File: src/rtl/fix_session_arbiter.sv
// Message-granular round-robin arbiter merging four session FIFOs onto one
// downstream serializer read port; a grant is held from header through last body word.
module fix_session_arbiter #(
  parameter int unsigned N_SRC = 4,
  parameter int unsigned LEN_W = 15
) (
  input  logic                  clk,
  input  logic                  rst,
  input  logic [N_SRC-1:0]      empty_i,
  input  logic [N_SRC*64-1:0]   data_i,
  output logic [N_SRC-1:0]      readreq_o,
  input  logic                  rd_req_i,
  output logic                  empty_o,
  output logic [63:0]           data_o,
  output logic [1:0]            grant_o,
  output logic                  busy_o
);

  localparam int unsigned DATA_W  = 64;
  localparam int unsigned ID_W    = 2;
  localparam int unsigned CNT_W   = 16;
  localparam int unsigned LEN_LSB = 4;

  typedef enum logic [1:0] {
    IDLE = 2'd0,
    HDR  = 2'd1,
    BODY = 2'd2
  } state_e;

  state_e              state_q, state_d;
  logic [ID_W-1:0]     grant_q, grant_d;
  logic [ID_W-1:0]     ptr_q, ptr_d;
  logic [CNT_W-1:0]    cnt_q, cnt_d;
  logic                busy_q, busy_d;

  logic [DATA_W-1:0]   data_sel;
  logic [CNT_W-1:0]    hdr_cnt;
  logic                found;
  logic [ID_W-1:0]     sel;
  logic [ID_W-1:0]     idx;
  logic                pop;

  assign data_sel = data_i[DATA_W*32'(grant_q) +: DATA_W];
  // Body word count: ceil(len/8), computed wide enough that len=32767 yields 4096.
  assign hdr_cnt  = (CNT_W'(data_sel[LEN_LSB +: LEN_W]) + CNT_W'(7)) >> 3;

  // Round-robin search starting one past the last granted source.
  always_comb begin
    found = 1'b0;
    sel   = '0;
    idx   = '0;
    for (int unsigned i = 1; i <= N_SRC; i++) begin
      idx = ptr_q + ID_W'(i);
      if (!found && !empty_i[idx]) begin
        found = 1'b1;
        sel   = idx;
      end
    end
  end

  // Next-state and read-path muxing.
  always_comb begin
    state_d   = state_q;
    grant_d   = grant_q;
    ptr_d     = ptr_q;
    cnt_d     = cnt_q;
    empty_o   = 1'b1;
    data_o    = '0;
    readreq_o = '0;
    pop       = 1'b0;

    case (state_q)
      IDLE: begin
        if (found) begin
          grant_d = sel;
          ptr_d   = sel;
          state_d = HDR;
        end
      end
      HDR, BODY: begin
        empty_o            = empty_i[grant_q];
        data_o             = data_sel;
        pop                = rd_req_i & ~empty_i[grant_q];
        readreq_o[grant_q] = pop;
        if (pop) begin
          if (state_q == HDR) begin
            if (hdr_cnt == '0) begin
              state_d = IDLE;
            end else begin
              cnt_d   = hdr_cnt;
              state_d = BODY;
            end
          end else begin
            cnt_d = cnt_q - CNT_W'(1);
            if (cnt_q == CNT_W'(1)) begin
              state_d = IDLE;
            end
          end
        end
      end
      default: state_d = IDLE;
    endcase

    busy_d = (state_d != IDLE);
  end

  always_ff @(posedge clk or posedge rst) begin
    if (rst) begin
      state_q <= IDLE;
      grant_q <= '0;
      ptr_q   <= ID_W'(N_SRC - 1);
      cnt_q   <= '0;
      busy_q  <= 1'b0;
    end else begin
      state_q <= state_d;
      grant_q <= grant_d;
      ptr_q   <= ptr_d;
      cnt_q   <= cnt_d;
      busy_q  <= busy_d;
    end
  end

  assign grant_o = grant_q;
  assign busy_o  = busy_q;

endmodule

File: config.mk
export PLATFORM = ihp-sg13g2
export DESIGN_NAME = fix_session_arbiter
export DESIGN_NICKNAME = d
export VERILOG_FILES = /design/src/rtl/fix_session_arbiter.sv
export SDC_FILE = /design/constraint.sdc
export NUM_CORES = 1
export LEC_CHECK = 0
export BUFFER_PORTS_ARGS = -buffer_cell sg13g2_buf_2
export CAP_MARGIN = 40
export CORE_MARGIN = 20
export CORE_UTILIZATION = 43
export DETAILED_ROUTE_END_ITERATION = 7
export GPL_TIMING_DRIVEN = 0
export PLACE_DENSITY_LB_ADDON = 0.2
export SYNTH_ARGS = -nofsm -noshare
export SYNTH_HDL_FRONTEND = slang
export SYNTH_SLANG_ARGS = --single-unit
File: constraint.sdc
create_clock -name clk -period 2.05 [get_ports clk]
set_input_delay 0 -clock clk [delete_from_list [all_inputs] [get_ports clk]]
set_output_delay 0 -clock clk [all_outputs]
set_load 0.01 [all_outputs]
=== Word level (Yosys, flattened, before mapping) ===
Index checks and enable logic that the tools add are counted.
W data, S select, Z words.

* Input bits: 263
* Output and inout port bits: 72
* Word-level logic and storage cells: 70
* Register bits after elaboration: 23

* Multiplexer cells: 31
* Bitwise logic cells: 3
* $lt $le $gt $ge: 6
* Shifts and indexed selects: 1
* Eq/ne operators: 4
* Reduce and logical (&&, ||, !) cells: 15
* Add/subtract/negate cells: 5

{| class="wikitable"
|+ Operator list
! operator !! count
|-
| $shiftx A256 B9 Y64 || 1
|-
| $mux W64 || 1
|-
| $mux W16 || 2
|-
| $mux W2 || 9
|-
| $add A15 B3 Y16 const B || 1
|-
| $eq A16 B1 Y1 const B || 1
|-
| $logic_not A16 Y1 || 1
|-
| $sub A16 B1 Y16 const B || 1
|-
| $lt A2 B3 Y1 const B || 5
|-
| $mux W1 || 11
|-
| $bmux W1 S2 || 5
|-
| $logic_not A1 Y1 || 5
|-
| $add A2 B2 Y2 const B || 2
|-
| $and A4 B4 Y4 || 1
|-
| $logic_and A1 B1 Y1 || 4
|-
| $mux W4 || 1
|-
| $pmux W2 S2 || 1
|-
| $reduce_and A3 Y1 || 1
|-
| $add A2 B1 Y2 const B || 1
|-
| $demux W1 S2 || 1
|-
| $eq A2 B1 Y1 const B || 1
|-
| $eq A2 B2 Y1 const B || 1
|-
| $ge A2 B1 Y1 const B || 1
|-
| $logic_not A2 Y1 || 1
|-
| other kinds (6) || 6
|}

=== Depth between registers and ports, before layout ===
Gate-level depths: netlist of run 1.

* Depth after elaboration: 15
* Mapped depth: 9
* Gate-level depth less buffers: 6

=== Worst setup path after synthesis of run 1 ===
No wires, ideal clock.

* Path type: register to register
* Start point: register grant_q[1], in the netlist grant_o[1]
* End point: register cnt_q[1]
* Path buffers: 3
* Required time: 1,934 ps
* Stages on the path, launching flop included: 10
* Clock period less this slack: 1,552 ps
* Library setup time: 116 ps
* Data arrival time: 1,435 ps
* Setup slack: 498 ps
* Cells stage by stage: dfrbpq_1 > buf_16 > buf_16 > mux4_1 > nor4_1 > nand4_1 > and2_1 > buf_4 > o21ai_1 > and2_1

* Word-level cells in the longest chain between the ends: 5
* Elaborated cells between the ends (all ways): 11
* Classes of those cells: add/sub: 1; eq/ne: 1; shift: 1; mux: 4; bitwise: 2; reduce/logical: 2

{| class="wikitable"
|+ RTL lines
! item !! line !! source
|-
| start, declared || 31 || <nowiki>logic [ID_W-1:0] grant_q, grant_d;</nowiki>
|-
| start signal, assigned || 116 || <nowiki>grant_q <= grant_d;</nowiki>
|-
| $shiftx A256 B9 Y64 or $bmux W1 S2 (tied branches) || 43, 83 ||
|-
| $add A15 B3 Y16 or $mux W1 (tied branches) || 45, 83 ||
|-
| $logic_not A16 Y1 or $not A1 Y1 (tied branches) || 87, 83 ||
|-
| $ne A2 B2 Y1 (no source line) or $and A1 B1 Y1 (tied branches) || n/a ||
|-
| $reduce_and A3 Y1 (no source line) || n/a ||
|-
| end signal, assigned || 118 || <nowiki>cnt_q <= cnt_d;</nowiki>
|-
| end, declared || 33 || <nowiki>logic [CNT_W-1:0] cnt_q, cnt_d;</nowiki>
|}

Several ways; a longest one is shown, not always the timed one. The select of a mux whose other input is x is not followed.
A chain may end at the register's enable or synchronous reset.

=== Worst setup path in the final report of run 1 ===
Same ends and word-level chain as after synthesis.

==> metrics.md, run 1 <==
| Metric | Value |
|---|---|
| Slew headroom | 84.2% |
| IO Pins | roughly 340 |
| Die ar. | ~26000 sq um |
| Register area share after synthesis | between 10% and 20% |
| Post-DP HPWL | 25000 um |
| DRT Wirelength | 27800 um |
| H-tree depth | 2 |
| Syn-to-layout area delta | 53.5% |
| Setup WS pre-CTS | -0.249 ns |
| Psw | approximately 0.0021 W |
| CP Max Fanout | 8 |
| Final TNS setup | 0 ns |
| Routed Antenna Nets | 0 |
| Least-Margin Pin Slew | 0.396 ns |
| CTS tree | built |
| Final hold vios | 0 |
| Grt total ovfl | 0 |
| Final setup skew | about 0.0054 ns |
| Worst EP arrival | approximately 2.0 ns |
| Core ar. | around 14000 sq um |
| Reg clk slew, reported paths | approximately 0.040 ns |
| Final setup violation count | 0 |
| First-pass GRT wire length | roughly 39000 um |
| Reg power frac | 16.9% |
| Root Buffer | buf_4 |
| Max-fanout violation count | 0 |
| Tcrit/Tclk final | 94.8% |
| WS Path Type | reg2reg |
| Row count | 31 |
| Int Pwr | 0.00333 W |
| Post-synthesis cell type count | 33 |
| Chip width | ~160 um |
| GRT Total Usage | 13.8% |
| Tap cells | 0 |
| DR iter-0 viols | 335 |
| IO Port Bufs | 334 |
| Die Ht | roughly 160 um |
| Post-Syn Instances | 378 |
| Ys Warns | 1 |
| Maxcap violations | 0 |
| Comb pwr share | 79.6% |
| Status | finished, final reports clean |
| Starting Density | around 45% |
| Cell Area, Synth | between 6000 and 7000 sq um |
| Post-synth top area share | 38.8% |
| Crit end category | flop |
| Synth area leaders | mux4_1 39%, dfrbpq_1 18%, and2_1 9.8% |
| Buf/Inv on CP | 6 |
| Layout cell share with drive strength beyond 1 | between 40% and 50% |
| Flops & latches, synth | 23 |
| Crit path cell chain | buf_16 > buf_16 > buf_2 > mux4_1 > nor4_1 > nand4_1 > buf_2 > buf_1 > and2_1 > buf_4 > o21ai_1 > and2_1 |
| Clock Latency Late Sink | approximately 0.20 ns |
| Mean Syn Cell Area | 16.9 sq um |
| TritonRoute pass-1 iters | 4 |
| Sink Count | 23 |
| Fmax | 515 MHz |
| Leak pwr | 354 nW |
| Critical path launch point type | flop |
| Power Density | approximately 560 nW/um^2 |
| VDD IR-drop max | 6.90 mV |
| Antenna diodes | 0 |
| RePlAce Congestion | 0.771 |
| Tmin final | 1.94 ns |
| Sw frac | 38.9% |
| Hold crit path type | in2reg |
| Critical Path Max Stage Delay | 0.34 ns |
| Vias | ~4700 |
| Clk network pwr share | roughly 3.5% |
| Data required time of the worst path | 2.13 ns |
| Vias in the first global route | 4914 |
| Initial antenna violation count | 0 |
| Maximum buffer depth of the clock tree | 2 |
| Max-slew violation count | 0 |
| Largest net degree at the start of global routing | 9 |
| Syn nets | 641 |
| Worst path slowest cell | mux4_1 |
| Nets | 1022 |
| Cts bufs inserted | 5 |
| DR vias/cell | 6.21 |
| Top delay family on crit path | buffers and inverters |
| Final worst slack | 0.107 ns |
| Wire per inst | 36.7 um |
| Final Power | 0.00546 W |
| Leading area contributor after synthesis | mux4_1 |
| DR DRC count | 0 |
cells by family after synthesis:
family                    after synthesis  synth area share [%]
AOI/OAI and AO/OA                      61                  9.50
muxes                                  66                  39.1
DFF                                    23                  17.7
and+or+nand+nor                       164                  23.7
buffers and inverters                  54                  7.74
xor gates and xnor gates               10                  2.28
repair_timing:
item / in CTS / in global routing
setup buffers: 2 / 8
endpoints found under the setup margin: 15 / 9
resized for setup: 1 / 4
hold buffers: 0 / 0
tightest hold or removal path: cells and delay by family:
kind,cells,cell delay (ns)
buf+inv,1,0.08
compound gates,1,0.06
simple gates,2,0.14
state kept, by name, indices dropped and copies added (netlist names):
register / cells
state_q: 2
busy_o: 1
grant_o: 2
ptr_q: 2
cnt_q: 16
routing by layer:
| layer | GRT usage [%] | vias up | routed length [um] |
|---|---|---|---|
| Metal1 | - | 2279 | - |
| Metal2 | 32.6 | 2233 | 13700 |
| Metal3 | 22.8 | 193 | 12700 |
| Metal4 | 1.12 | 0 | 1420 |
| Metal5 | 0 | - | 0 |
layout make-up:
type,count,area (sq um)
Multi-Input combinational cell,301,4770
Clock inverter,1,5.44
Timing Repair Buffer,374,3330
Sequential cell,23,1130
Fill cell,716,4440
Inverter,18,98.0
Buffer,36,396
Clock buffer,5,72.6
path summary, 6_finish.rpt:
path	from	endpoint	slack, ns	depth (start not counted)
setup / recovery	grant_o[1]	cnt_q[1]	0.11	12
min in group asynchronous	rst	cnt_q[3]	0.16	3
setup reg to reg	grant_o[1]	cnt_q[1]	0.11	12
hold reg to reg	cnt_q[13]	cnt_q[13]	0.29	1
hold / removal	empty_i[2]	ptr_q[0]	0.12	4
max in group asynchronous	rst	cnt_q[0]	1.58	4
synthesized netlist by cell type:
cell type  number
or2_1           3
or3_1           2
buf_2           2
a22oi_1         6
dfrbpq_1       23
xor2_1          5
mux4_1         65
nand3b_1        2
nand2b_1        7
nor2_1         22
buf_1          27
and3_1          3
a21o_1          4
nor4_2          1
nand4_1         7
or4_1           2
a21oi_1        18
nor4_1         11
a221oi_1        4
o21ai_1        28
and2_1         69
nor2b_1         3
buf_4           3
buf_8           2
inv_1          18
nand2_2         1
a21oi_2         1
mux2_1          1
xnor2_1         5
nor3_1         12
buf_16          2
nand2_1        11
nand3_1         8
power groups by stage:
stage / registers [W] / logic (W) / clock network [W]
after floorplan: 0.000918 / 0.00290 / 0
after global placement: 0.000927 / 0.00410 / 0
after detailed placement: 0.000932 / 0.00427 / 0
after CTS: 0.000925 / 0.00428 / 0.000192
after global routing: 0.000941 / 0.00461 / 0.000209
final: 0.000924 / 0.00435 / 0.000189
stage by stage:
step | util, % | instance area (sq um) | hold WS [ns] | cells
floorplan | - | 6380 | 0.162 | 378
global placement | 66.1 | 9410 | 0.233 | 712
detailed placement | 67.6 | 9630 | 0.235 | 742
CTS | 68.3 | 9720 | 0.104 | 750
global route | 68.8 | 9790 | 0.110 | 758
finish | 68.8 | 9790 | 0.117 | 758
layout by cell type (no fill, tap or decap), drive strengths merged, types with 3 or more instances in the layout:
cell type  Yosys  routed
buf           36     415
and2          69      69
mux4          65      65
o21ai         28      28
dfrbpq        23      23
nor2          22      22
inv           18      19
a21oi         19      19
nor3          12      12
nor4          12      12
nand2         12      12
nand3          8       8
nand4          7       7
nand2b         7       7
a22oi          6       6
xor2           5       5
xnor2          5       5
a21o           4       4
a221oi         4       4
nor2b          3       3
and3           3       3
or2            3       3
No activity file was read; power rests on OpenSTA's default activity.
==> inputs of run 2 (changes only) <==
- CELL_PAD_IN_SITES_DETAIL_PLACEMENT: not set -> 1
- CELL_PAD_IN_SITES_GLOBAL_PLACEMENT: not set -> 1
- CORE_UTILIZATION: 43 -> 30
- GPL_TIMING_DRIVEN: 0 -> 1
==> run 2 against run 1 <==
- sequential power up 8%
- clock power up 61%
- non-clock buffer count down 24
- final area down 2.4%
- global-route usage down 2.0 points
- wire length up 13%
- total power about the same
- largest power group unchanged
- worst setup slack better by 0.056 ns
- sequential cell count unchanged
- critical endpoint is now data_o[39]
==> metrics.md, run 2 (synthesis results as in run 1) <==
| Metric | Value |
|---|---|
| Status | finished, final reports clean |
| Crit path cell chain | buf_1 > buf_1 > buf_1 > buf_2 > mux4_1 > and2_1 > buf_2 |
| Final hold vios | 0 |
| Vias in the first global route | 4993 |
| Maxcap violations | 0 |
| Antenna diodes | 0 |
| WS Path Type | reg2out |
| Core ar. | 20300 sq um |
| Most used cell, CP | buf_1 |
| Final TNS setup | 0 ns |
| Leak pwr | 665 nW |
| Initial antenna violation count | 0 |
| Sink Count | 23 |
| Crit end category | output pin |
| Max reg flops | 16 |
| IO Port Bufs | 334 |
| Cts bufs inserted | 5 |
| Vias | between 4000 and 5000 |
| Fmax | between 500 and 600 MHz |
| Tcrit/Tclk final | 92.1% |
| Largest net degree at the start of global routing | 9 |
| Post-Place Cells | approximately 730 |
| Die ar. | 34500 sq um |
| Nets | 998 |
| RSZ-0062 raised after global routing | no |
| Chip width | about 190 um |
| Root Buffer | buf_8 |
| Reg clk slew, reported paths | roughly 0.03 ns |
| Buf/Inv on CP | 5 |
| IO Pins | 335 |
| Max-slew violation count | 0 |
| Critical path launch point type | flop |
| Design area | 9550 sq um |
| Most frequent cells in the layout | 336 x buf_2, 69 x and2_1, 65 x mux4_1 |
| VDD IR-drop max | slightly below 5 mV |
| Worst EP arrival | 1.89 ns |
| Wire per inst | between 40 and 50 um |
| Routed Antenna Nets | 0 |
| Post-CTS Hold Fix Bufs | 0 |
| GRT Total Usage | 11.8% |
| Dpl cell area | 9410 sq um |
| Top delay family on crit path | buffers and inverters |
| DR DRC count | 0 |
| Syn-to-layout area delta | 49.8% |
| Critical Path Max Stage Delay | 0.31 ns |
| Clock Latency Late Sink | 0.14 ns |
| DR vias/cell | 6.14 |
| Layout cell share with drive strength beyond 1 | a little under half |
| First-pass GRT wire length | 43200 um |
| CTS tree | built |
| Most common cell after layout, fill and taps aside | buf_2 |
| Grt total ovfl | 0 |
| TritonRoute pass-1 iters | 4 |
| RePlAce Congestion | 0.745 |
| Hold crit path type | in2reg |
| Biggest register | cnt_q |
| Fin cells | 734 |
| CP Max Fanout | 8 |
| Final setup violation count | 0 |
| Worst path slowest cell | dfrbpq_1 |
| Final setup skew | 0.00423 ns |
| Maximum buffer depth of the clock tree | 2 |
| Slew headroom | 84.1% |
| DR iter-0 viols | slightly above 300 |
| Row count | 37 |
| Least-Margin Pin Slew | 0.398 ns |
| Tap cells | 0 |
| DRT Wirelength | 31500 um |
| Die Ht | 186 um |
| Tmin final | 1.89 ns |
| Power Density | 572 nW/um^2 |
| Data required time of the worst path | about 2.1 ns |
| H-tree depth | 2 |
| Post-DP HPWL | 28500 um |
| Max-fanout violation count | 0 |
| Starting Density | a little under a third |
==> run 2: changes by cell type in the layout (fill, tap and decap cells not counted), sizes merged <==
cell	before	now
buf	415	391
==> run 2: through the flow <==
step | hold WS (ns) | util, % | power [W] | setup slack [ns]
floorplan | 0.162 | - | 0.00382 | 0.498
global placement | 0.245 | 46.3 | 0.00508 | 0.186
detailed placement | 0.244 | 46.3 | 0.00516 | 0.0874
CTS | 0.161 | 46.9 | 0.00548 | 0.0295
global route | 0.201 | 47.0 | 0.00579 | 0.0203
finish | 0.172 | 47.0 | 0.00546 | 0.163
==> run 2: repair_timing <==
item                       in CTS  in global routing
setup endpoints to repair       0                 15
gates resized for setup         0                  2
setup buffers                   0                  1
==> run 2: per-layer routing <==
layer	global-route usage, %	wire [um]	up-vias
Metal5	0	0	-
Metal4	0.512	639	0
Metal3	20.6	15200	79
Metal2	26.8	15700	2198
Metal1	-	-	2229
==> run 2: final timing paths <==
check,startpoint,end,slack [ns],cells after the start
setup reg to reg,grant_o[1],cnt_q[7],0.18,9
min in group asynchronous,rst,cnt_q[10],0.19,2
setup / recovery,grant_o[0],data_o[39],0.16,7
hold reg to reg,cnt_q[13],cnt_q[13],0.30,1
max in group asynchronous,rst,cnt_q[3],1.35,4
hold / removal,empty_i[2],ptr_q[0],0.17,4
==> run 2: power by group <==
| part | internal (W) | switching, W | total [W] |
|---|---|---|---|
| logic | 0.00226 | 0.00190 | 0.00416 |
| clock network | 0.000182 | 0.000123 | 0.000305 |
| registers | 0.000847 | 0.000154 | 0.00100 |
==> run 2: final cells by class <==
| class | count | area, sq um |
|---|---|---|
| fillers | 1504 | 10800 |
| inverters | 18 | 98.0 |
| clock buffers | 5 | 118 |
| flip-flops and latches | 23 | 1130 |
| repair buffers | 386 | 3450 |
| clock inverters | 1 | 5.44 |
| multi-input cells | 301 | 4760 |
==> run 2: worst reg2reg max path, delay by kind of cell, from the launching register on <==
kind                      cells  stage delay [ns]
and+or+nand+nor               2             0.27
buffers and inverters         3             0.52
AOI/OAI and AO/OA             2             0.27
DFF                           1             0.34
muxes                         1             0.25
xor gates and xnor gates      1             0.11
